The PDK used here is IHP SG13G2 with a modified .lib file: the timing, capacitance and power values were changed, while the .lef, .gds and wire RC files are unchanged. All results below are for the modified .lib, and differ from what the original PDK gives.

### src/rtl/pdu_dmem_burst_if.sv
// Command, write/read stream and data-memory port bundle for the PDU burst engine.
// The engine takes the slave view; the PDU command logic and memory take the master view.
interface pdu_dmem_burst_if #(
    parameter int DEPTH = 12,
    parameter int LEN_W = 12
);
    logic             cmd_valid;
    logic             cmd_ready;
    logic             cmd_write;
    logic [DEPTH-1:0] cmd_addr;
    logic [LEN_W-1:0] cmd_len;
    logic             wr_valid;
    logic             wr_ready;
    logic [31:0]      wr_data;
    logic             rd_valid;
    logic             rd_ready;
    logic [31:0]      rd_data;
    logic             busy;
    logic             done;
    logic [DEPTH-1:0] mem_addr;
    logic [31:0]      mem_wdata;
    logic             mem_we;
    logic [31:0]      mem_rdata;

    modport slave (
        input  cmd_valid, cmd_write, cmd_addr, cmd_len,
        input  wr_valid, wr_data, rd_ready, mem_rdata,
        output cmd_ready, wr_ready, rd_valid, rd_data,
        output busy, done, mem_addr, mem_wdata, mem_we
    );

    modport master (
        output cmd_valid, cmd_write, cmd_addr, cmd_len,
        output wr_valid, wr_data, rd_ready, mem_rdata,
        input  cmd_ready, wr_ready, rd_valid, rd_data,
        input  busy, done, mem_addr, mem_wdata, mem_we
    );
endinterface

### src/rtl/pdu_dmem_burst.sv
// Burst engine in front of the PDU data memory: word-by-word write/read bursts with
// a 2-entry read buffer that hides the memory's 1-cycle read latency and backpressure.
//
// state    | meaning
// ---------+----------------------------------------------------------
// ST_IDLE  | cmd_ready high, waiting for a burst command
// ST_WRITE | accepting write words, one memory write per handshake
// ST_READ  | issuing reads and returning words through the buffer
// ST_DONE  | one-cycle completion pulse, then back to ST_IDLE
module pdu_dmem_burst #(
    parameter int DEPTH = 12,
    parameter int LEN_W = 12
) (
    input  logic              sys_clk,
    input  logic              sys_rst_n,
    pdu_dmem_burst_if.slave   bus
);

    typedef enum logic [1:0] {
        ST_IDLE  = 2'd0,
        ST_WRITE = 2'd1,
        ST_READ  = 2'd2,
        ST_DONE  = 2'd3
    } state_t;

    localparam logic [DEPTH-1:0] ADDR_ONE = 1;
    localparam logic [LEN_W:0]   LEN_ONE  = 1;

    state_t           state_q, state_d;
    logic [DEPTH-1:0] addr_q, addr_d;
    logic [LEN_W:0]   remain_q, remain_d;
    logic [LEN_W:0]   issued_left_q, issued_left_d;
    logic             inflight_q, inflight_d;

    logic [31:0]      fifo_q [2];
    logic             wr_ptr_q, rd_ptr_q;
    logic [1:0]       fifo_cnt_q;

    logic [2:0]       occ;
    logic             rd_valid_int;
    logic [31:0]      head;
    logic             rd_hs, fifo_pop, push, issue, last_pop;

    // Words in flight count against buffer space so a stalled consumer never overflows it.
    // With an empty buffer the returning memory word is presented directly (bypass).
    always_comb begin
        occ          = {1'b0, fifo_cnt_q} + {2'b00, inflight_q};
        rd_valid_int = (state_q == ST_READ) && ((fifo_cnt_q != 2'd0) || inflight_q);
        head         = (fifo_cnt_q != 2'd0) ? fifo_q[rd_ptr_q] : bus.mem_rdata;
        rd_hs        = rd_valid_int && bus.rd_ready;
        fifo_pop     = rd_hs && (fifo_cnt_q != 2'd0);
        push         = inflight_q && !(rd_hs && (fifo_cnt_q == 2'd0));
        issue        = (state_q == ST_READ) && (issued_left_q != '0) && (occ < 3'd2);
        last_pop     = rd_hs && (issued_left_q == '0) && (occ == 3'd1);
    end

    always_comb begin
        state_d       = state_q;
        addr_d        = addr_q;
        remain_d      = remain_q;
        issued_left_d = issued_left_q;
        inflight_d    = 1'b0;
        bus.cmd_ready = 1'b0;
        bus.wr_ready  = 1'b0;
        bus.mem_we    = 1'b0;
        bus.mem_wdata = '0;
        bus.done      = 1'b0;
        bus.busy      = 1'b1;
        unique case (state_q)
            ST_IDLE: begin
                bus.cmd_ready = 1'b1;
                bus.busy      = 1'b0;
                if (bus.cmd_valid) begin
                    addr_d        = bus.cmd_addr;
                    remain_d      = {1'b0, bus.cmd_len};
                    issued_left_d = {1'b0, bus.cmd_len} + LEN_ONE;
                    state_d       = bus.cmd_write ? ST_WRITE : ST_READ;
                end
            end
            ST_WRITE: begin
                bus.wr_ready  = 1'b1;
                bus.mem_we    = bus.wr_valid;
                bus.mem_wdata = bus.wr_data;
                if (bus.wr_valid) begin
                    addr_d = addr_q + ADDR_ONE;
                    if (remain_q == '0) begin
                        state_d = ST_DONE;
                    end else begin
                        remain_d = remain_q - LEN_ONE;
                    end
                end
            end
            ST_READ: begin
                if (issue) begin
                    addr_d        = addr_q + ADDR_ONE;
                    issued_left_d = issued_left_q - LEN_ONE;
                    inflight_d    = 1'b1;
                end
                if (last_pop) begin
                    state_d = ST_DONE;
                end
            end
            ST_DONE: begin
                bus.done = 1'b1;
                state_d  = ST_IDLE;
            end
            default: state_d = ST_IDLE;
        endcase
    end

    assign bus.mem_addr = addr_q;
    assign bus.rd_valid = rd_valid_int;
    assign bus.rd_data  = rd_valid_int ? head : '0;

    always_ff @(posedge sys_clk or negedge sys_rst_n) begin
        if (!sys_rst_n) begin
            state_q       <= ST_IDLE;
            addr_q        <= '0;
            remain_q      <= '0;
            issued_left_q <= '0;
            inflight_q    <= 1'b0;
            fifo_q[0]     <= '0;
            fifo_q[1]     <= '0;
            wr_ptr_q      <= 1'b0;
            rd_ptr_q      <= 1'b0;
            fifo_cnt_q    <= 2'd0;
        end else begin
            state_q       <= state_d;
            addr_q        <= addr_d;
            remain_q      <= remain_d;
            issued_left_q <= issued_left_d;
            inflight_q    <= inflight_d;
            if (push) begin
                fifo_q[wr_ptr_q] <= bus.mem_rdata;
                wr_ptr_q         <= ~wr_ptr_q;
            end
            if (fifo_pop) begin
                rd_ptr_q <= ~rd_ptr_q;
            end
            fifo_cnt_q <= fifo_cnt_q + {1'b0, push} - {1'b0, fifo_pop};
        end
    end

endmodule

### src/flat_wrapper.sv
// flat-port wrapper written by rule: the top's interface ports become plain ports
module pdu_dmem_burst_flat 
#(
    parameter int DEPTH = 12,
    parameter int LEN_W = 12
)
  (sys_clk, sys_rst_n, bus_cmd_valid, bus_cmd_write, bus_cmd_addr, bus_cmd_len, bus_wr_valid, bus_wr_data, bus_rd_ready, bus_mem_rdata, bus_cmd_ready, bus_wr_ready, bus_rd_valid, bus_rd_data, bus_busy, bus_done, bus_mem_addr, bus_mem_wdata, bus_mem_we);
  pdu_dmem_burst_if #(.DEPTH(DEPTH), .LEN_W(LEN_W)) bus_i ();
  input  logic sys_clk;
  input  logic sys_rst_n;
  input wire logic [$bits(bus_i.cmd_valid)-1:0] bus_cmd_valid;
  input wire logic [$bits(bus_i.cmd_write)-1:0] bus_cmd_write;
  input wire logic [$bits(bus_i.cmd_addr)-1:0] bus_cmd_addr;
  input wire logic [$bits(bus_i.cmd_len)-1:0] bus_cmd_len;
  input wire logic [$bits(bus_i.wr_valid)-1:0] bus_wr_valid;
  input wire logic [$bits(bus_i.wr_data)-1:0] bus_wr_data;
  input wire logic [$bits(bus_i.rd_ready)-1:0] bus_rd_ready;
  input wire logic [$bits(bus_i.mem_rdata)-1:0] bus_mem_rdata;
  output wire logic [$bits(bus_i.cmd_ready)-1:0] bus_cmd_ready;
  output wire logic [$bits(bus_i.wr_ready)-1:0] bus_wr_ready;
  output wire logic [$bits(bus_i.rd_valid)-1:0] bus_rd_valid;
  output wire logic [$bits(bus_i.rd_data)-1:0] bus_rd_data;
  output wire logic [$bits(bus_i.busy)-1:0] bus_busy;
  output wire logic [$bits(bus_i.done)-1:0] bus_done;
  output wire logic [$bits(bus_i.mem_addr)-1:0] bus_mem_addr;
  output wire logic [$bits(bus_i.mem_wdata)-1:0] bus_mem_wdata;
  output wire logic [$bits(bus_i.mem_we)-1:0] bus_mem_we;
  assign bus_i.cmd_valid = bus_cmd_valid;
  assign bus_i.cmd_write = bus_cmd_write;
  assign bus_i.cmd_addr = bus_cmd_addr;
  assign bus_i.cmd_len = bus_cmd_len;
  assign bus_i.wr_valid = bus_wr_valid;
  assign bus_i.wr_data = bus_wr_data;
  assign bus_i.rd_ready = bus_rd_ready;
  assign bus_i.mem_rdata = bus_mem_rdata;
  assign bus_cmd_ready = bus_i.cmd_ready;
  assign bus_wr_ready = bus_i.wr_ready;
  assign bus_rd_valid = bus_i.rd_valid;
  assign bus_rd_data = bus_i.rd_data;
  assign bus_busy = bus_i.busy;
  assign bus_done = bus_i.done;
  assign bus_mem_addr = bus_i.mem_addr;
  assign bus_mem_wdata = bus_i.mem_wdata;
  assign bus_mem_we = bus_i.mem_we;
  pdu_dmem_burst #(.DEPTH(DEPTH), .LEN_W(LEN_W)) u_core (.sys_clk(sys_clk), .sys_rst_n(sys_rst_n), .bus(bus_i));
endmodule
### config.mk
export PLATFORM = ihp-sg13g2
export DESIGN_NAME = pdu_dmem_burst_flat
export DESIGN_NICKNAME = d
export VERILOG_FILES = /design/src/rtl/pdu_dmem_burst_if.sv /design/src/rtl/pdu_dmem_burst.sv /design/src/flat_wrapper.sv
export SDC_FILE = /design/constraint.sdc
export NUM_CORES = 1
export LEC_CHECK = 0
export BUFFER_PORTS_ARGS = -buffer_cell sg13g2_buf_4
export CORE_MARGIN = 24
export CORE_UTILIZATION = 33
export DETAILED_ROUTE_END_ITERATION = 8
export LIB_FILES = /design/modified/sg13g2_stdcell_typ_1p20V_25C.lib
export PLACE_DENSITY = 0.64
export SYNTH_ARGS = -nofsm -noshare
export SYNTH_HDL_FRONTEND = slang
export SYNTH_SLANG_ARGS = --single-unit
### constraint.sdc
create_clock -name sys_clk -period 3 [get_ports sys_clk]
set_input_delay 0.6 -clock sys_clk [delete_from_list [all_inputs] [get_ports sys_clk]]
set_output_delay 0.6 -clock sys_clk [all_outputs]
set_load 0.02 [all_outputs]
### ihp-sg13g2_excerpts/config.mk
# Excerpt of ihp-sg13g2/config.mk
# A value set with ?= is a default, which the design's own settings replace.
export DONT_USE_CELLS += \
sg13g2_lgcp_1 \
sg13g2_sighold \
sg13g2_slgcp_1 \
sg13g2_dfrbp_2
export CORE_MARGIN ?= 17.5
export PLACE_DENSITY ?= 0.65
export MIN_ROUTING_LAYER    ?= Metal2
export MAX_ROUTING_LAYER    ?= Metal5
### ihp-sg13g2_excerpts/tech.lef
# Excerpt of ihp-sg13g2/lef/sg13g2_tech.lef
LAYER Metal1
  TYPE ROUTING ;
  DIRECTION HORIZONTAL ;
  PITCH 0.42 ;
  WIDTH 0.16 ;
END Metal1
LAYER Metal2
  TYPE ROUTING ;
  DIRECTION VERTICAL ;
  PITCH 0.48 ;
  WIDTH 0.20 ;
END Metal2
LAYER Metal3
  TYPE ROUTING ;
  DIRECTION HORIZONTAL ;
  PITCH 0.42 ;
  WIDTH 0.20 ;
END Metal3
LAYER Metal4
  TYPE ROUTING ;
  DIRECTION VERTICAL ;
  PITCH 0.48 ;
  WIDTH 0.20 ;
END Metal4
LAYER Metal5
  TYPE ROUTING ;
  DIRECTION HORIZONTAL ;
  PITCH 0.42 ;
  WIDTH 0.20 ;
END Metal5
# Excerpt of ihp-sg13g2/lef/sg13g2_stdcell.lef
SITE CoreSite
  CLASS CORE ;
  SIZE 0.48 BY 3.78 ;
END CoreSite
### ihp-sg13g2_excerpts/setRC.tcl
# Excerpt of ihp-sg13g2/setRC.tcl
# kohm/um and pF/um, for estimates until the routed wires are extracted.
set_layer_rc -layer Metal2 -resistance 2.53519E-03 -capacitance 1.69121E-04
set_layer_rc -layer Metal3 -resistance 1.54329E-03 -capacitance 1.82832E-04
set_layer_rc -layer Metal4 -resistance 6.31424E-04 -capacitance 1.66454E-04
set_layer_rc -layer Metal5 -resistance 6.84051E-04 -capacitance 8.57431E-05
set_wire_rc -signal -resistance 2.07259E-03 -capacitance 1.73072E-04
set_wire_rc -clock -resistance 2.48603E-03 -capacitance 1.44812E-04
### ihp-sg13g2_excerpts/modified/cells.lib
/* modified .lib (not the original values) */
/* An excerpt, not the whole library; the values are the modified ones that the flow read. It holds,
   for a selection of cell families, the type with the most total area after synthesis of run 1. It
   also covers part of the worst setup path after synthesis of run 1. Delay tables are given for
   some arcs of that path, cut to the rows and columns near its slews and loads. The other tables
   are samples, cut to their first index points. Other cells, attributes and tables are omitted. */
/* /design/modified/sg13g2_stdcell_typ_1p20V_25C.lib (modified) */
library (sg13g2_stdcell_typ_1p20V_25C) {
  delay_model : table_lookup;
  capacitive_load_unit (1,pf);
  leakage_power_unit : "1pW";
  time_unit : "1ns";
  voltage_unit : "1V";
  nom_voltage : 1.2;
  power_lut_template (POWER_7x7ds1) {
    variable_1 : input_transition_time;
    variable_2 : total_output_net_capacitance;
  }
  lu_table_template (TIMING_DELAY_7x7ds1) {
    variable_1 : input_net_transition;
    variable_2 : total_output_net_capacitance;
  }
  power_lut_template (passive_POWER_7x1ds1) {
    variable_1 : input_transition_time;
  }
  cell (sg13g2_a21oi_1) {
    area : 9.072;
    cell_leakage_power : 128.214;
    pin (Y) {
      direction : "output";
      function : "!((A1*A2)+B1)";
      max_capacitance : 0.3;
      timing () {
        related_pin : "A1";
        timing_sense : negative_unate;
        timing_type : combinational;
        cell_rise (TIMING_DELAY_7x7ds1) {
          index_1 ("0.0186, 0.0966, 0.174");
          index_2 ("0.001, 0.0234, 0.039");
          values ( \
            "0.0567613, 0.216231, 0.325171", \
            "0.0879038, 0.255506, 0.364959", \
            "0.104951, 0.288527, 0.399373" \
          );
        }
      }
    }
    pin (A1) {
      direction : "input";
      capacitance : 0.00313448;
    }
    pin (A2) {
      direction : "input";
      capacitance : 0.00317147;
    }
    pin (B1) {
      direction : "input";
      capacitance : 0.00299342;
    }
  }
  cell (sg13g2_and2_1) {
    area : 9.072;
    cell_leakage_power : 140.362;
    pin (X) {
      direction : "output";
      function : "(A*B)";
      max_capacitance : 0.3;
      timing () {
        related_pin : "B";
        timing_sense : positive_unate;
        timing_type : combinational;
        cell_rise (TIMING_DELAY_7x7ds1) {
          index_1 ("0.0966, 0.174, 0.3294");
          index_2 ("0.001, 0.0234");
          values ( \
            "0.0804078, 0.135417", \
            "0.0970594, 0.153015", \
            "0.121079, 0.179028" \
          );
        }
      }
    }
    pin (A) {
      direction : "input";
      capacitance : 0.00251713;
    }
    pin (B) {
      direction : "input";
      capacitance : 0.00251076;
    }
  }
  cell (sg13g2_buf_1) {
    area : 7.2576;
    cell_leakage_power : 65.087;
    pin (X) {
      direction : "output";
      function : "A";
      max_capacitance : 0.3;
    }
    pin (A) {
      direction : "input";
      capacitance : 0.00153911;
    }
  }
  cell (sg13g2_buf_2) {
    area : 9.072;
    pin (X) {
      direction : "output";
      function : "A";
      max_capacitance : 0.6;
      timing () {
        related_pin : "A";
        timing_sense : positive_unate;
        timing_type : combinational;
        cell_rise (TIMING_DELAY_7x7ds1) {
          index_1 ("0.0186, 0.0966");
          index_2 ("0.001, 0.0468");
          values ( \
            "0.0655999, 0.147656", \
            "0.109405, 0.192726" \
          );
        }
      }
    }
    pin (A) {
      direction : "input";
      capacitance : 0.0017811;
    }
  }
  cell (sg13g2_dfrbpq_1) {
    area : 48.9888;
    cell_leakage_power : 408.413;
    pin (Q) {
      direction : "output";
      function : "IQ";
      max_capacitance : 0.3;
      timing () {
        related_pin : "CLK";
        timing_sense : non_unate;
        timing_type : rising_edge;
        cell_rise (TIMING_DELAY_7x7ds1) {
          index_1 ("0.0186, 0.0966");
          index_2 ("0.001, 0.0234");
          values ( \
            "0.193827, 0.274729", \
            "0.240415, 0.32203" \
          );
        }
      }
    }
    pin (CLK) {
      direction : "input";
      capacitance : 0.00243732;
      internal_power () {
        rise_power (passive_POWER_7x1ds1) {
          index_1 ("0.0186, 0.0966, 0.174");
          values ( \
            "0.0108259, 0.0104473, 0.0104732" \
          );
        }
      }
    }
    pin (D) {
      direction : "input";
      capacitance : 0.00124927;
    }
    pin (RESET_B) {
      direction : "input";
      capacitance : 0.00447626;
    }
    ff (IQ,IQN) {
      clear : "RESET_B'";
      clocked_on : "CLK";
      next_state : "D";
    }
  }
  cell (sg13g2_inv_1) {
    area : 5.4432;
    cell_leakage_power : 55.4428;
    pin (Y) {
      direction : "output";
      function : "!(A)";
      max_capacitance : 0.3;
      timing () {
        related_pin : "A";
        timing_sense : negative_unate;
        timing_type : combinational;
        cell_rise (TIMING_DELAY_7x7ds1) {
          index_1 ("0.0186, 0.0966");
          index_2 ("0.001, 0.0234, 0.039");
          values ( \
            "0.0203591, 0.0840479, 0.126856", \
            "0.0394351, 0.126105, 0.170619" \
          );
        }
      }
    }
    pin (A) {
      direction : "input";
      capacitance : 0.00275275;
    }
  }
  cell (sg13g2_mux2_1) {
    area : 18.144;
    cell_leakage_power : 135.486;
    pin (X) {
      direction : "output";
      function : "(!S*A0)+(S*A1)";
      max_capacitance : 0.3;
      timing () {
        related_pin : "A0";
        timing_sense : positive_unate;
        timing_type : combinational;
        cell_rise (TIMING_DELAY_7x7ds1) {
          index_1 ("0.0186, 0.0966, 0.174");
          index_2 ("0.001, 0.0234, 0.039");
          values ( \
            "0.0839835, 0.159055, 0.206242", \
            "0.121735, 0.19716, 0.24445", \
            "0.147425, 0.2238, 0.271242" \
          );
        }
      }
      internal_power () {
        related_pin : "S";
        rise_power (POWER_7x7ds1) {
          index_1 ("0.0186, 0.0966, 0.174");
          index_2 ("0.001, 0.0234");
          values ( \
            "0.0118906, 0.0123892", \
            "0.0117709, 0.0122442", \
            "0.01173, 0.0121106" \
          );
        }
      }
    }
    pin (A0) {
      direction : "input";
      capacitance : 0.00214102;
    }
    pin (A1) {
      direction : "input";
      capacitance : 0.00222115;
    }
    pin (S) {
      direction : "input";
      capacitance : 0.00388874;
    }
  }
  cell (sg13g2_nand2_1) {
    area : 7.2576;
    cell_leakage_power : 56.0595;
    pin (Y) {
      direction : "output";
      function : "!(A*B)";
      max_capacitance : 0.3;
      internal_power () {
        related_pin : "B";
        rise_power (POWER_7x7ds1) {
          index_1 ("0.0186, 0.0966");
          index_2 ("0.001, 0.0234, 0.039");
          values ( \
            "0.00243605, 0.0026203, 0.00258948", \
            "0.00224554, 0.0024503, 0.00245679" \
          );
        }
      }
    }
    pin (A) {
      direction : "input";
      capacitance : 0.00213559;
    }
    pin (B) {
      direction : "input";
      capacitance : 0.00220381;
    }
  }
  cell (sg13g2_nand2b_1) {
    area : 9.072;
    pin (Y) {
      direction : "output";
      function : "!(!A_N*B)";
      max_capacitance : 0.3;
      timing () {
        related_pin : "B";
        timing_sense : negative_unate;
        timing_type : combinational;
        cell_fall (TIMING_DELAY_7x7ds1) {
          index_1 ("0.0186, 0.0966");
          index_2 ("0.001, 0.0234");
          values ( \
            "0.045805, 0.160332", \
            "0.0740146, 0.203239" \
          );
        }
      }
    }
    pin (A_N) {
      direction : "input";
      capacitance : 0.00165921;
    }
    pin (B) {
      direction : "input";
      capacitance : 0.00223877;
    }
  }
  cell (sg13g2_nor2_1) {
    area : 7.2576;
    cell_leakage_power : 42.291;
    pin (Y) {
      direction : "output";
      function : "!(A+B)";
      max_capacitance : 0.3;
      timing () {
        related_pin : "A";
        timing_sense : negative_unate;
        timing_type : combinational;
        cell_rise (TIMING_DELAY_7x7ds1) {
          index_1 ("0.0186, 0.0966");
          index_2 ("0.001, 0.0234");
          values ( \
            "0.0578881, 0.238625", \
            "0.0905426, 0.281575" \
          );
        }
      }
    }
    pin (A) {
      direction : "input";
      capacitance : 0.00288865;
    }
    pin (B) {
      direction : "input";
      capacitance : 0.00277311;
    }
  }
  cell (sg13g2_o21ai_1) {
    area : 9.072;
    cell_leakage_power : 112.71;
    pin (Y) {
      direction : "output";
      function : "!((A1+A2)*B1)";
      max_capacitance : 0.3;
      timing () {
        related_pin : "A1";
        timing_sense : negative_unate;
        timing_type : combinational;
        cell_rise (TIMING_DELAY_7x7ds1) {
          index_1 ("0.0186, 0.0966");
          index_2 ("0.001, 0.0234, 0.039");
          values ( \
            "0.0574837, 0.192319, 0.284646", \
            "0.0819995, 0.220188, 0.312758" \
          );
        }
      }
    }
    pin (A1) {
      direction : "input";
      capacitance : 0.00236009;
    }
    pin (A2) {
      direction : "input";
      capacitance : 0.00233842;
    }
    pin (B1) {
      direction : "input";
      capacitance : 0.00224674;
    }
  }
  cell (sg13g2_or2_1) {
    area : 9.072;
    cell_leakage_power : 86.1713;
    pin (X) {
      direction : "output";
      function : "(A+B)";
      max_capacitance : 0.3;
      timing () {
        related_pin : "A";
        timing_sense : positive_unate;
        timing_type : combinational;
        cell_rise (TIMING_DELAY_7x7ds1) {
          index_1 ("0.0186, 0.0966, 0.174");
          index_2 ("0.001, 0.0234, 0.039");
          values ( \
            "0.0580577, 0.126011, 0.170747", \
            "0.0963363, 0.164829, 0.209619", \
            "0.121022, 0.19041, 0.235158" \
          );
        }
      }
    }
    pin (A) {
      direction : "input";
      capacitance : 0.00254281;
    }
    pin (B) {
      direction : "input";
      capacitance : 0.00236603;
    }
  }
  cell (sg13g2_xnor2_1) {
    area : 14.5152;
    cell_leakage_power : 212.296;
    pin (Y) {
      direction : "output";
      function : "!(A^B)";
      max_capacitance : 0.3;
      timing () {
        related_pin : "A";
        timing_sense : non_unate;
        timing_type : combinational;
        cell_rise (TIMING_DELAY_7x7ds1) {
          index_1 ("0.0186, 0.0966");
          index_2 ("0.001, 0.0234");
          values ( \
            "0.0429729, 0.147268", \
            "0.0647309, 0.172681" \
          );
        }
      }
    }
    pin (A) {
      direction : "input";
      capacitance : 0.00404769;
    }
    pin (B) {
      direction : "input";
      capacitance : 0.00366358;
    }
  }
}
(results with the modified .lib)
# The excerpt's cells in the synthesized netlist of run 1
# synth_cell_usage
cell	n	area_um2
dfrbpq_1	109	5339.8
mux2_1	98	1778.1
nand2_1	98	711.2
a21oi_1	67	607.8
o21ai_1	59	535.2
and2_1	41	372.0
buf_1	50	362.9
nor2_1	24	174.2
buf_2	18	163.3
xnor2_1	9	130.6
inv_1	21	114.3
nand2b_1	12	108.9
or2_1	5	45.4
types not in the excerpt (18)	102	1202.5
all cells	713	11646.2

# Slew, load and delay along the worst setup path after synthesis of run 1
# No wires, ideal clock.
# synth_path_start
path_kind	flip-flop to output port
launch_clk_at_ns	0.0000
# synth_arcs
cell	arc	edges	input_transition_ns	fanout	load_cap_pF	arc_delay_ns
dfrbpq_1	CLK to Q	rise to rise	0.0000	1	0.0018	0.1856
buf_2	A to X	rise to rise	0.0251	10	0.0305	0.1222
nand2b_1	B to Y	rise to fall	0.0848	1	0.0015	0.0727
buf_1	A to X	fall to fall	0.0379	5	0.0121	0.1035
inv_1	A to Y	fall to rise	0.0553	2	0.0070	0.0494
buf_1	A to X	rise to rise	0.0429	10	0.0213	0.1399
buf_1	A to X	rise to rise	0.1116	10	0.0225	0.1763
buf_1	A to X	rise to rise	0.1178	10	0.0431	0.2458
and2_1	B to X	rise to rise	0.2145	1	0.0200	0.1512
# synth_path_end
arrival_time_ns	1.2465
required_time_ns	2.4000
slack_ns	1.1535

(results with the modified .lib)
==> flow_results.xml, run 1 <==
<?xml version="1.0" encoding="UTF-8"?>
<metrics>
  <group name="worst_hold_path">
    <metric name="worstHoldPathType" unit="">reg -&gt; reg</metric>
  </group>
  <group name="final_layout">
    <metric name="final_area" unit="sq um">14900</metric>
    <metric name="num-fill-cells" unit="">2098</metric>
    <metric name="num_antenna_cells" unit="">0</metric>
    <metric name="regArea" unit="sq um">5340</metric>
    <metric name="area_of_the_multi_input_gates" unit="sq um">5600</metric>
    <metric name="syn_to_final_growth" unit="%">27.9</metric>
    <metric name="design.final.nets" unit="">999</metric>
    <metric name="final_layout_size_suffix_gt1_share" unit="%">23.2</metric>
  </group>
  <group name="synthesis">
    <metric name="yosys.cell_count.top_type" unit="">sg13g2_dfrbpq_1</metric>
    <metric name="synth-main-ff-cell" unit="">sg13g2_dfrbpq_1</metric>
    <metric name="yosys-top-cells-area" unit="">sg13g2_dfrbpq_1 46%, sg13g2_mux2_1 15%, sg13g2_nand2_1 6.1%, sg13g2_a21oi_1 5.2%, sg13g2_o21ai_1 4.6%</metric>
    <metric name="synth.ff_latch_count" unit="">109</metric>
    <metric name="avgSynthCellArea" unit="sq um">16.3</metric>
    <metric name="synth-seq-area-share" unit="%">45.9</metric>
    <metric name="synth-warning-count" unit="">1</metric>
    <metric name="yosysUniqueCellTypes" unit="">31</metric>
    <metric name="synth_nets" unit="">807</metric>
    <metric name="synth_largest_area_cell" unit="">sg13g2_dfrbpq_1</metric>
    <metric name="syn-instance-count" unit="">713</metric>
    <metric name="synth.cell_area" unit="sq um">11600</metric>
    <metric name="ys_top_cells_by_count" unit="">109 x sg13g2_dfrbpq_1, 98 x sg13g2_mux2_1, 98 x sg13g2_nand2_1</metric>
    <metric name="yosys.area.top_type_share" unit="%">45.9</metric>
  </group>
  <group name="power">
    <metric name="total_leakage_power" unit="uW">1.00</metric>
    <metric name="worst_ir_drop_on_vdd" unit="V">0.0160</metric>
    <metric name="powerDensity" unit="nW/um^2">509</metric>
  </group>
  <group name="timing">
    <metric name="final_number_of_hold_violating_endpoints" unit="">0</metric>
    <metric name="clock-skew-final" unit="ps">5.89</metric>
    <metric name="tightestPinTransition" unit="ps">517</metric>
    <metric name="max_clk_rate" unit="MHz">402</metric>
    <metric name="fin_crit_sh" unit="%">83.0</metric>
    <metric name="rsz_0062_raised_after_global_routing" unit="">no</metric>
    <metric name="finalWorstPathRequiredPeriod" unit="ps">2490</metric>
    <metric name="slew_violations" unit="">0</metric>
    <metric name="fanout_violations" unit="">1</metric>
    <metric name="slew_headroom" unit="%">79.4</metric>
    <metric name="hold_ws" unit="ps">332</metric>
    <metric name="finalSetupViolCount" unit="">0</metric>
    <metric name="setup_tns" unit="ps">0</metric>
  </group>
  <group name="floorplanning">
    <metric name="fp.dieH" unit="microns">236</metric>
    <metric name="die_outline_area" unit="sq um">55600</metric>
    <metric name="rows" unit="">49</metric>
    <metric name="number_of_well_taps" unit="">0</metric>
    <metric name="initial_utilization" unit="%">33.5</metric>
    <metric name="boundaryPins" unit="">176</metric>
    <metric name="dieWidth" unit="microns">236</metric>
    <metric name="core_area" unit="sq um">34800</metric>
  </group>
  <group name="global_routing">
    <metric name="global_route.overflow_total" unit="">0</metric>
    <metric name="grt_antenna_before_repair" unit="">0</metric>
    <metric name="first_global_vias" unit="">5845</metric>
    <metric name="grt_pass1_wl" unit="microns">40700</metric>
    <metric name="grt_max_degree" unit="">17</metric>
    <metric name="track_usage" unit="%">6.40</metric>
  </group>
  <group name="route">
    <metric name="routedWlPerCell" unit="microns">29.6</metric>
    <metric name="ant_nets" unit="">0</metric>
    <metric name="dr_total_vias" unit="">5454</metric>
    <metric name="routed_via_density" unit="">6.02</metric>
    <metric name="dr_pass1_iterations" unit="">4</metric>
    <metric name="drt_drc_violations_left" unit="">0</metric>
    <metric name="route.final.wire_length" unit="microns">26800</metric>
    <metric name="drt_first_iter_violations" unit="">223</metric>
  </group>
  <group name="critical_path">
    <metric name="critPathSlowestCell" unit="">sg13g2_nor2_1</metric>
    <metric name="path_common_cell" unit="">sg13g2_buf_1</metric>
    <metric name="max_stage_delay" unit="ps">430</metric>
    <metric name="critical_path.cell_chain" unit="">nor2_1 -&gt; buf_1 -&gt; buf_1 -&gt; nand2_1 -&gt; a21oi_1 -&gt; buf_4</metric>
    <metric name="worstSetupEndpointType" unit="">output port</metric>
    <metric name="worst-endpoint-arrival" unit="ps">1890</metric>
    <metric name="worstPathRequired" unit="ps">2400</metric>
    <metric name="crit_path_start_kind" unit="">flip-flop</metric>
    <metric name="critical_path_class" unit="">reg -&gt; out</metric>
    <metric name="crit_fanout" unit="">8</metric>
  </group>
  <group name="clocking">
    <metric name="cts_sinks" unit="">109</metric>
    <metric name="clkSlewWorstSetupHoldPaths" unit="ps">30</metric>
    <metric name="postCtsResizedCells" unit="">0</metric>
    <metric name="cts_max_level" unit="">4</metric>
    <metric name="cts_buffer_depth" unit="">2</metric>
    <metric name="clock_tree_from_tritoncts" unit="">built</metric>
    <metric name="numCtsBuffers" unit="">17</metric>
    <metric name="cts-root-buf" unit="">sg13g2_buf_8</metric>
    <metric name="worstSkewPairLatency" unit="ps">300</metric>
    <metric name="post_cts_setup_buffers" unit="">0</metric>
    <metric name="cts_hold_repair.buffers" unit="">0</metric>
  </group>
  <group name="job">
    <metric name="maxCapViolations" unit="">0</metric>
  </group>
  <group name="placement">
    <metric name="io_buffer_count" unit="">175</metric>
    <metric name="dpl_cell_area" unit="sq um">14100</metric>
    <metric name="gpl.final_weighted_congestion" unit="">0.612</metric>
    <metric name="detailedPlacementHpwl" unit="microns">21600</metric>
  </group>
  <group name="status">
    <metric name="failing_checks" unit="">max-fanout violations</metric>
    <metric name="outcome" unit="">finished with violations</metric>
  </group>
</metrics>
## power breakdown
group / switching, uW / internal, uW / total [uW]
Combinational: 1350 / 1720 / 3070
Clock: 357 / 956 / 1310
Sequential: 297 / 2910 / 3200
## flip-flops by register name (all words and copies together) (netlist names)
signal and cells:
u_core.inflight_q 1, u_core.wr_ptr_q 1, u_core.issued_left_q 13, u_core.fifo_q 64, u_core.remain_q 13, u_core.fifo_cnt_q 2, u_core.rd_ptr_q 1, u_core.bus.mem_addr 12
u_core.state_q 2
## worst max-delay path, delay by kind of cell, from the launching register on
kind            cells  cell delay, ps
compound gates      1             100
simple gates        2             520
flops               1             300
buf+inv             3             670
## layout make-up
class / instances / area share, %
multi-input combinational: 512 / 37.6
timing repair buffer: 244 / 20.4
inverter: 21 / 0.767
clock buffer: 20 / 5.32
sequential: 109 / 35.8
## cells in the final DEF (no fill, tap or decap), types with 3 or more instances in the layout
| cell | n |
|---|---|
| sg13g2_xor2_1 | 3 |
| sg13g2_nand3b_1 | 4 |
| sg13g2_nand4_1 | 9 |
| sg13g2_nand3_1 | 18 |
| sg13g2_buf_1 | 67 |
| sg13g2_nor3_1 | 9 |
| sg13g2_nor2_1 | 24 |
| sg13g2_a221oi_1 | 5 |
| sg13g2_buf_16 | 16 |
| sg13g2_and4_1 | 4 |
| sg13g2_or2_1 | 5 |
| sg13g2_and2_1 | 41 |
| sg13g2_a21oi_2 | 7 |
| sg13g2_nand2b_1 | 12 |
| sg13g2_a22oi_1 | 12 |
| sg13g2_a21o_1 | 9 |
| sg13g2_o21ai_1 | 59 |
| sg13g2_nor2b_1 | 5 |
| sg13g2_nor3_2 | 4 |
| sg13g2_dfrbpq_1 | 109 |
| sg13g2_buf_4 | 178 |
| sg13g2_nor4_1 | 4 |
| sg13g2_mux2_1 | 98 |
| sg13g2_nand2_1 | 98 |
| sg13g2_a21oi_1 | 67 |
| sg13g2_xnor2_1 | 9 |
| sg13g2_inv_1 | 21 |
## metrics by stage
step | power, uW | cells | utilization, % | worst slack, ps
floorplan | 5300 | 713 | - | 1150
detailed placement | 6290 | 886 | 40.6 | 808
CTS | 7640 | 906 | 42.9 | 470
global route | 8020 | 906 | 42.9 | 280
finish | 7590 | 906 | 42.9 | 511
global placement | 6260 | 886 | 40.6 | 794
## layer usage
layer | GRT usage (%) | wire [microns] | vias up
Metal3 | 11.7 | 13700 | 56
Metal1 | - | - | 2913
Metal5 | 0 | 15 | -
Metal4 | 0.0236 | 244 | 4
Metal2 | 14.1 | 12900 | 2481
## cell families (layout without fill, tap and decap cells)
kind of cell,after synthesis,count (layout),share of synthesized area (%)
buffers and inverters,92,285,6.03
AND/OR/NAND/NOR,243,243,17.9
flip-flops,109,109,45.9
multiplexers,98,98,15.3
XOR/XNOR,12,12,1.50
AO/OA/AOI/OAI,159,159,13.4
## path summary, 6_finish.rpt
kind | from | end | slack, ps | cells past startpoint
max in group asynchronous | sys_rst_n | u_core.fifo_q[63]$_DFFE_PN0P_ | 1600 | 4
min in group asynchronous | sys_rst_n | u_core.fifo_q[62]$_DFFE_PN0P_ | 530 | 1
worst min-delay path | u_core.wr_ptr_q$_DFFE_PN0P_ | u_core.wr_ptr_q$_DFFE_PN0P_ | 330 | 1
worst max-delay path | u_core.fifo_cnt_q[0]$_DFF_PN0_ | bus_rd_data[30] | 510 | 6
worst max register to register | u_core.state_q[1]$_DFFE_PN0P_ | u_core.fifo_q[31]$_DFFE_PN0P_ | 870 | 8
worst min register to register | u_core.wr_ptr_q$_DFFE_PN0P_ | u_core.wr_ptr_q$_DFFE_PN0P_ | 330 | 1
Power figures use the tool's default switching activity.
==> run 2: changes to the inputs <==
Settings changed: ABC_AREA from default to 1.
Clock period 3 ns to 2.6 ns, I/O delays scaled along.
(results with the modified .lib)
==> run 2 against run 1 <==
The flow still finishes with violations (max-fanout violations). First-iteration DRC count up 22%. Largest power group unchanged. Synthesized area about the same. Highest routed layer is now Metal4. Cell count up 17%. Sequential share of layout area down 0.31 points. Critical path depth up 3. Critical endpoint is now bus_rd_data[26]. Critical path type unchanged.
==> flow_results.xml, run 2 <==
<?xml version="1.0" encoding="UTF-8"?>
<metrics>
  <group name="final_layout">
    <metric name="final_instance_count_excl_fillers" unit="">1056</metric>
    <metric name="regArea" unit="sq um">5340</metric>
    <metric name="area_of_the_multi_input_gates" unit="sq um">5190</metric>
    <metric name="layout.cells.most_common" unit="">sg13g2_o21ai_1</metric>
    <metric name="final_cell_mix" unit="">217 x sg13g2_o21ai_1, 178 x sg13g2_buf_4, 120 x sg13g2_nand2_1, 109 x sg13g2_dfrbpq_1, 87 x sg13g2_buf_1</metric>
    <metric name="reg_top3" unit="">u_core.fifo_q x64, u_core.issued_left_q x13, u_core.remain_q x13</metric>
    <metric name="num_antenna_cells" unit="">0</metric>
    <metric name="num-fill-cells" unit="">2132</metric>
    <metric name="design.final.nets" unit="">1149</metric>
    <metric name="registers.top_by_ff_count" unit="">u_core.fifo_q</metric>
    <metric name="final_layout_size_suffix_gt1_share" unit="%">21.4</metric>
    <metric name="largest_register_ffs" unit="">64</metric>
    <metric name="syn_to_final_growth" unit="%">28.9</metric>
  </group>
  <group name="critical_path">
    <metric name="worst-endpoint-arrival" unit="ps">1910</metric>
    <metric name="crit_path_start_kind" unit="">flip-flop</metric>
    <metric name="critical_path_class" unit="">reg -&gt; out</metric>
    <metric name="worstSetupEndpointType" unit="">output port</metric>
    <metric name="crit_fanout" unit="">8</metric>
    <metric name="worst_r2r_path_depth" unit="">12</metric>
    <metric name="critPathSlowestCell" unit="">sg13g2_dfrbpq_1</metric>
    <metric name="critical_path.cell_chain" unit="">nor2_1 -&gt; inv_1 -&gt; buf_2 -&gt; buf_1 -&gt; buf_1 -&gt; buf_1 -&gt; o21ai_1 -&gt; a21oi_1 -&gt; buf_4</metric>
    <metric name="r2r_end" unit="">u_core.issued_left_q[0]$_DFFE_PN0P_</metric>
    <metric name="max_stage_delay" unit="ps">260</metric>
    <metric name="path_common_cell" unit="">sg13g2_buf_1</metric>
    <metric name="worstPathRequired" unit="ps">2080</metric>
    <metric name="regToRegSetupSlack" unit="ps">590</metric>
    <metric name="worstReg2RegStart" unit="">u_core.issued_left_q[0]$_DFFE_PN0P_</metric>
  </group>
  <group name="timing">
    <metric name="tightestPinTransition" unit="ps">370</metric>
    <metric name="setup_tns" unit="ps">0</metric>
    <metric name="final_number_of_hold_violating_endpoints" unit="">0</metric>
    <metric name="rsz_0062_raised_after_global_routing" unit="">no</metric>
    <metric name="finalWorstPathRequiredPeriod" unit="ps">2430</metric>
    <metric name="max_clk_rate" unit="MHz">412</metric>
    <metric name="fanout_violations" unit="">1</metric>
    <metric name="finalSetupViolCount" unit="">0</metric>
    <metric name="clock-skew-final" unit="ps">3.17</metric>
    <metric name="slew_headroom" unit="%">85.3</metric>
    <metric name="slew_violations" unit="">0</metric>
    <metric name="fin_crit_sh" unit="%">93.3</metric>
  </group>
  <group name="floorplanning">
    <metric name="boundaryPins" unit="">176</metric>
    <metric name="dieWidth" unit="microns">236</metric>
    <metric name="rows" unit="">49</metric>
    <metric name="initial_utilization" unit="%">33.5</metric>
    <metric name="die_outline_area" unit="sq um">55700</metric>
    <metric name="core_area" unit="sq um">34800</metric>
    <metric name="number_of_well_taps" unit="">0</metric>
    <metric name="fp.dieH" unit="microns">236</metric>
  </group>
  <group name="placement">
    <metric name="detailedPlacementHpwl" unit="microns">21000</metric>
    <metric name="numPlacedInstances" unit="">1036</metric>
    <metric name="io_buffer_count" unit="">175</metric>
    <metric name="gpl.final_weighted_congestion" unit="">0.603</metric>
  </group>
  <group name="synthesis">
    <metric name="synth_xor_area_share" unit="%">3.24</metric>
    <metric name="synth.area.mux_share" unit="%">0</metric>
    <metric name="avgSynthCellArea" unit="sq um">14.0</metric>
    <metric name="yosys.area_share.simple" unit="%">20.7</metric>
    <metric name="yosys.area.top_type_share" unit="%">45.8</metric>
    <metric name="synth-compound-area-share" unit="%">20.6</metric>
    <metric name="synth-warning-count" unit="">1</metric>
    <metric name="yosys-top-cells-area" unit="">sg13g2_dfrbpq_1 46%, sg13g2_o21ai_1 17%, sg13g2_nand2_1 7.5%, sg13g2_inv_1 4.0%, sg13g2_nand2b_1 3.7%</metric>
    <metric name="synth_nets" unit="">924</metric>
    <metric name="synth.cell_area" unit="sq um">11700</metric>
    <metric name="synth.ff_latch_count" unit="">109</metric>
    <metric name="syn-instance-count" unit="">830</metric>
    <metric name="synth-seq-area-share" unit="%">45.8</metric>
    <metric name="dominant_combinational_cell_family_by_area_after_synthesis" unit="">simple AND/OR/NAND/NOR gates</metric>
    <metric name="yosys.cell_count.top_type" unit="">sg13g2_o21ai_1</metric>
    <metric name="yosysUniqueCellTypes" unit="">32</metric>
    <metric name="synth_largest_area_cell" unit="">sg13g2_dfrbpq_1</metric>
    <metric name="ys_top_cells_by_count" unit="">217 x sg13g2_o21ai_1, 120 x sg13g2_nand2_1, 109 x sg13g2_dfrbpq_1</metric>
    <metric name="synth-main-ff-cell" unit="">sg13g2_dfrbpq_1</metric>
  </group>
  <group name="global_routing">
    <metric name="first_global_vias" unit="">6191</metric>
    <metric name="grt_pass1_wl" unit="microns">39500</metric>
    <metric name="track_usage" unit="%">6.13</metric>
    <metric name="grt_max_degree" unit="">17</metric>
    <metric name="grt_antenna_before_repair" unit="">0</metric>
    <metric name="global_route.overflow_total" unit="">0</metric>
  </group>
  <group name="status">
    <metric name="outcome" unit="">finished with violations</metric>
    <metric name="failing_checks" unit="">max-fanout violations</metric>
  </group>
  <group name="power">
    <metric name="worst_ir_drop_on_vdd" unit="V">0.00758</metric>
    <metric name="powerDensity" unit="nW/um^2">553</metric>
    <metric name="total_leakage_power" unit="uW">1.00</metric>
  </group>
  <group name="route">
    <metric name="top_signal_layer_used" unit="">Metal4</metric>
    <metric name="drt_first_iter_violations" unit="">272</metric>
    <metric name="wl_metal3" unit="microns">13100</metric>
    <metric name="route.final.wire_length" unit="microns">25200</metric>
    <metric name="dr_pass1_iterations" unit="">4</metric>
    <metric name="wirelength_metal2" unit="microns">11700</metric>
    <metric name="ant_nets" unit="">0</metric>
    <metric name="drt_drc_violations_left" unit="">0</metric>
    <metric name="dr_total_vias" unit="">5832</metric>
    <metric name="wl_metal4" unit="microns">430</metric>
    <metric name="routed_via_density" unit="">5.52</metric>
    <metric name="routedWlPerCell" unit="microns">23.9</metric>
  </group>
  <group name="worst_hold_path">
    <metric name="worstHoldPathType" unit="">reg -&gt; reg</metric>
    <metric name="hold_path_startpoint" unit="">u_core.wr_ptr_q$_DFFE_PN0P_</metric>
    <metric name="worst_hold_path.num_cells" unit="">1</metric>
    <metric name="worstHoldEndpoint" unit="">u_core.wr_ptr_q$_DFFE_PN0P_</metric>
  </group>
  <group name="clocking">
    <metric name="clock_tree_from_tritoncts" unit="">built</metric>
    <metric name="cts_sinks" unit="">109</metric>
    <metric name="cts-root-buf" unit="">sg13g2_buf_8</metric>
    <metric name="worstSkewPairLatency" unit="ps">300</metric>
    <metric name="cts_buffer_depth" unit="">2</metric>
    <metric name="postCtsResizedCells" unit="">0</metric>
    <metric name="cts_hold_repair.buffers" unit="">0</metric>
    <metric name="numCtsBuffers" unit="">17</metric>
    <metric name="post_cts_setup_buffers" unit="">0</metric>
    <metric name="clkSlewWorstSetupHoldPaths" unit="ps">30</metric>
    <metric name="cts_max_level" unit="">4</metric>
  </group>
  <group name="job">
    <metric name="maxCapViolations" unit="">0</metric>
  </group>
</metrics>
run 2: cell types whose count changed after synthesis, sizes merged, moves of 9 or more:
cell,previous run,this run
a21oi,74,42
nand2b,12,49
o21ai,59,217
inv,21,88
xnor2,9,18
nor3,13,2
buf,71,60
nand2,98,137
mux2,98,0
a22oi,12,2
run 2: logic make-up (layout without fill, tap and decap cells):
logic type | count (synthesis) | in the layout
simple gates | 284 | 284
xor+xnor | 26 | 26
buf+inv | 148 | 374
compound gates | 263 | 263
flops | 109 | 109
run 2: power by group:
part,internal [uW],switching [uW]
Combinational,1620,1580
Clock,1100,417
Sequential,3300,299
run 2: how the worst max path moves through the flow:
stage | from | endpoint | slack (ps) | cells after the start
2_1_floorplan | bus_cmd_len[0] | u_core.issued_left_q[11]$_DFFE_PN0P_ | 900 | 13
3_3_place_gp | u_core.fifo_cnt_q[0]$_DFF_PN0_ | bus_rd_data[23] | 620 | 9
3_5_place_dp | u_core.fifo_cnt_q[0]$_DFF_PN0_ | bus_rd_data[26] | 500 | 9
4_1_cts | u_core.fifo_cnt_q[0]$_DFF_PN0_ | bus_rd_data[26] | 170 | 9
5_1_grt | u_core.fifo_cnt_q[0]$_DFF_PN0_ | bus_rd_data[1] | 20 | 9
6_report | u_core.fifo_cnt_q[0]$_DFF_PN0_ | bus_rd_data[26] | 170 | 9
run 2: through the flow:
stage                     worst slack [ps]  area, sq um  hold WS (ps)  total power [uW]  util, %
after floorplan                        902        11700           298              5790        -
after global placement                 619        14200           309              6780     40.9
after detailed placement               501        14200           311              6840     40.9
after CTS                              166        15000           326              8390     43.2
after global routing                  17.5        15000           344              8880     43.2
final                                  174        15000           324              8310     43.2
run 2: final cells by class:
| class | instances | share of cell area [%] |
|---|---|---|
| Sequential cell | 109 | 35.5 |
| Timing Repair Buffer | 266 | 21.4 |
| Inverter | 88 | 3.27 |
| Clock buffer | 20 | 5.28 |
| Multi-Input combinational cell | 573 | 34.6 |
run 2: layer usage:
metal	track usage, %	vias to the layer above
Metal5	0	-
Metal4	0.102	0
Metal3	11.5	60
Metal2	13.1	2544
Metal1	-	3228
run 2: worst max-delay path, delay by kind of cell, from the launching register on:
family | cells | cell delay (ps)
AND/OR/NAND/NOR | 1 | 100
buffers and inverters | 6 | 1040
flip-flops | 1 | 260
AO/OA/AOI/OAI | 2 | 200
==> run 3: changes to the inputs <==
Settings changed: CORE_UTILIZATION 33 to 55, PLACE_DENSITY 0.64 to 0.93, RECOVER_POWER from default to 100.
(results with the modified .lib)
==> run 3 against run 2 <==
The run still ends with max-fanout violations unresolved. Clock power about the same. Worst hold slack better by 6.6 ps. Worst setup slack better by 33 ps. Routed wire length down 0.69%. Sequential share of layout area up 1.6 points. Sequential power about the same. Maximum frequency up 1.4%. Count of clock-buffer cells in the layout unchanged.
==> flow_results.xml, run 3 (synthesis results as in run 2) <==
<?xml version="1.0" encoding="UTF-8"?>
<metrics>
  <group name="route">
    <metric name="routed_via_density" unit="">5.76</metric>
    <metric name="dr_pass1_iterations" unit="">5</metric>
    <metric name="routedWlPerCell" unit="microns">23.8</metric>
    <metric name="dr_total_vias" unit="">6073</metric>
    <metric name="drt_drc_violations_left" unit="">0</metric>
    <metric name="drt_first_iter_violations" unit="">299</metric>
    <metric name="ant_nets" unit="">0</metric>
    <metric name="route.final.wire_length" unit="microns">25100</metric>
  </group>
  <group name="worst_hold_path">
    <metric name="worstHoldEndpoint" unit="">u_core.fifo_q[23]$_DFFE_PN0P_</metric>
    <metric name="worst_hold_path.num_cells" unit="">2</metric>
    <metric name="worstHoldPathType" unit="">reg -&gt; reg</metric>
    <metric name="hold_path_startpoint" unit="">u_core.fifo_q[23]$_DFFE_PN0P_</metric>
  </group>
  <group name="clocking">
    <metric name="post_cts_setup_buffers" unit="">0</metric>
    <metric name="cts_max_level" unit="">4</metric>
    <metric name="postCtsResizedCells" unit="">0</metric>
    <metric name="cts_sinks" unit="">109</metric>
    <metric name="worstSkewPairLatency" unit="ps">300</metric>
    <metric name="cts-root-buf" unit="">sg13g2_buf_8</metric>
    <metric name="clkSlewWorstSetupHoldPaths" unit="ps">30</metric>
    <metric name="clock_tree_from_tritoncts" unit="">built</metric>
    <metric name="numCtsBuffers" unit="">17</metric>
    <metric name="cts_hold_repair.buffers" unit="">0</metric>
    <metric name="cts_buffer_depth" unit="">2</metric>
  </group>
  <group name="floorplanning">
    <metric name="rows" unit="">37</metric>
    <metric name="number_of_well_taps" unit="">0</metric>
    <metric name="boundaryPins" unit="">176</metric>
    <metric name="fp.dieH" unit="microns">194</metric>
    <metric name="dieWidth" unit="microns">194</metric>
    <metric name="die_outline_area" unit="sq um">37500</metric>
    <metric name="initial_utilization" unit="%">57.3</metric>
    <metric name="core_area" unit="sq um">20300</metric>
  </group>
  <group name="critical_path">
    <metric name="worstSetupEndpointType" unit="">output port</metric>
    <metric name="worstReg2RegStart" unit="">u_core.issued_left_q[0]$_DFFE_PN0P_</metric>
    <metric name="regToRegSetupSlack" unit="ps">260</metric>
    <metric name="crit_path_start_kind" unit="">flip-flop</metric>
    <metric name="worst_r2r_path_depth" unit="">12</metric>
    <metric name="worstPathRequired" unit="ps">2080</metric>
    <metric name="r2r_end" unit="">u_core.issued_left_q[1]$_DFFE_PN0P_</metric>
    <metric name="critical_path_class" unit="">reg -&gt; out</metric>
    <metric name="worst-endpoint-arrival" unit="ps">1870</metric>
    <metric name="crit_fanout" unit="">8</metric>
  </group>
  <group name="final_layout">
    <metric name="final_cell_mix" unit="">217 x sg13g2_o21ai_1, 171 x sg13g2_buf_1, 131 x sg13g2_nand2_1, 109 x sg13g2_dfrbpq_1, 96 x sg13g2_buf_4</metric>
    <metric name="design.final.nets" unit="">1148</metric>
    <metric name="num-fill-cells" unit="">947</metric>
    <metric name="final_layout_size_suffix_gt1_share" unit="%">12.0</metric>
    <metric name="post-route-util" unit="%">70.6</metric>
    <metric name="reg_top3" unit="">u_core.fifo_q x64, u_core.issued_left_q x13, u_core.remain_q x13</metric>
    <metric name="largest_register_ffs" unit="">64</metric>
    <metric name="layout.cells.most_common" unit="">sg13g2_o21ai_1</metric>
    <metric name="syn_to_final_growth" unit="%">23.2</metric>
    <metric name="num_antenna_cells" unit="">0</metric>
    <metric name="registers.top_by_ff_count" unit="">u_core.fifo_q</metric>
  </group>
  <group name="timing">
    <metric name="finalSetupViolCount" unit="">0</metric>
    <metric name="setup_tns" unit="ps">0</metric>
    <metric name="fanout_violations" unit="">1</metric>
    <metric name="slew_headroom" unit="%">84.9</metric>
    <metric name="finalWorstPathRequiredPeriod" unit="ps">2390</metric>
    <metric name="fin_crit_sh" unit="%">92.0</metric>
    <metric name="clock-skew-final" unit="ps">12.0</metric>
    <metric name="rsz_0062_raised_after_global_routing" unit="">no</metric>
    <metric name="tightestPinTransition" unit="ps">379</metric>
    <metric name="max_clk_rate" unit="MHz">418</metric>
    <metric name="final_number_of_hold_violating_endpoints" unit="">0</metric>
    <metric name="slew_violations" unit="">0</metric>
  </group>
  <group name="global_routing">
    <metric name="global_route.overflow_total" unit="">0</metric>
    <metric name="grt_max_degree" unit="">17</metric>
    <metric name="grt_pass1_wl" unit="microns">38300</metric>
    <metric name="grt_antenna_before_repair" unit="">0</metric>
    <metric name="track_usage" unit="%">8.86</metric>
    <metric name="first_global_vias" unit="">5922</metric>
  </group>
  <group name="job">
    <metric name="maxCapViolations" unit="">0</metric>
  </group>
  <group name="power">
    <metric name="powerDensity" unit="nW/um^2">557</metric>
    <metric name="total_leakage_power" unit="uW">0.363</metric>
    <metric name="worst_ir_drop_on_vdd" unit="V">0.0211</metric>
  </group>
  <group name="placement">
    <metric name="detailedPlacementHpwl" unit="microns">20700</metric>
    <metric name="io_buffer_count" unit="">175</metric>
    <metric name="gpl.final_weighted_congestion" unit="">0.626</metric>
  </group>
  <group name="status">
    <metric name="failing_checks" unit="">max-fanout violations</metric>
    <metric name="outcome" unit="">finished with violations</metric>
  </group>
</metrics>
-- run 3: cell types whose count changed in the layout (fill, tap and decap cells not counted), sizes merged --
cell	delta
buf	-1
-- run 3: per-stage QoR --
stage               cells  instance area [sq um]  power (uW)  hold slack (ps)  worst slack, ps
floorplan             830                  11700        5790              298              902
global placement     1035                  14200        6700              313              612
detailed placement   1035                  14200        6830              323              520
CTS                  1055                  15000        8360              335              184
global route         1055                  14400        8470              351             25.4
finish               1055                  14400        8000              330              207
-- run 3: worst max path at each step --
stage                                       start                                    to  slack (ps)  depth (start not counted)
floorplan                          bus_cmd_len[0]  u_core.issued_left_q[11]$_DFFE_PN0P_         900                         13
global placement    u_core.state_q[1]$_DFFE_PN0P_                       bus_rd_data[24]         610                         10
detailed placement  u_core.state_q[1]$_DFFE_PN0P_                       bus_rd_data[27]         520                         10
CTS                 u_core.state_q[1]$_DFFE_PN0P_                       bus_rd_data[27]         180                         10
global route        u_core.state_q[1]$_DFFE_PN0P_                       bus_rd_data[26]          30                         10
finish              u_core.state_q[1]$_DFFE_PN0P_                       bus_rd_data[26]         210                         10
-- run 3: per-layer routing --
layer	track usage (%)	vias to the layer above	wire, microns	part of all wire [%]
Metal5	0	-	0	0
Metal4	0.132	0	601	2.4
Metal3	15.1	133	12000	48
Metal2	20.8	2710	12400	50
Metal1	-	3230	-	-
-- run 3: final cells by class --
type	instances	area, sq um	share of cell area (%)
clock buffers	20	793	5.52
inverters	88	492	3.42
multi-input cells	573	5140	35.8
flip-flops and latches	109	5340	37.2
repair buffers	265	2600	18.1
-- run 3: report_power, final --
part | switching (uW) | internal (uW)
combinational | 1610 | 1300
sequential | 295 | 3300
clock | 396 | 1100
-- run 3: worst max-delay path: stages (launching register included) --
cell,delay [ps]
sg13g2_dfrbpq_1,270
sg13g2_inv_1,80
sg13g2_nor2_2,170
sg13g2_o21ai_1,80
sg13g2_inv_2,70
sg13g2_buf_1,200
sg13g2_buf_1,210
sg13g2_buf_1,190
sg13g2_o21ai_1,60
sg13g2_a21oi_1,80
sg13g2_buf_1,170
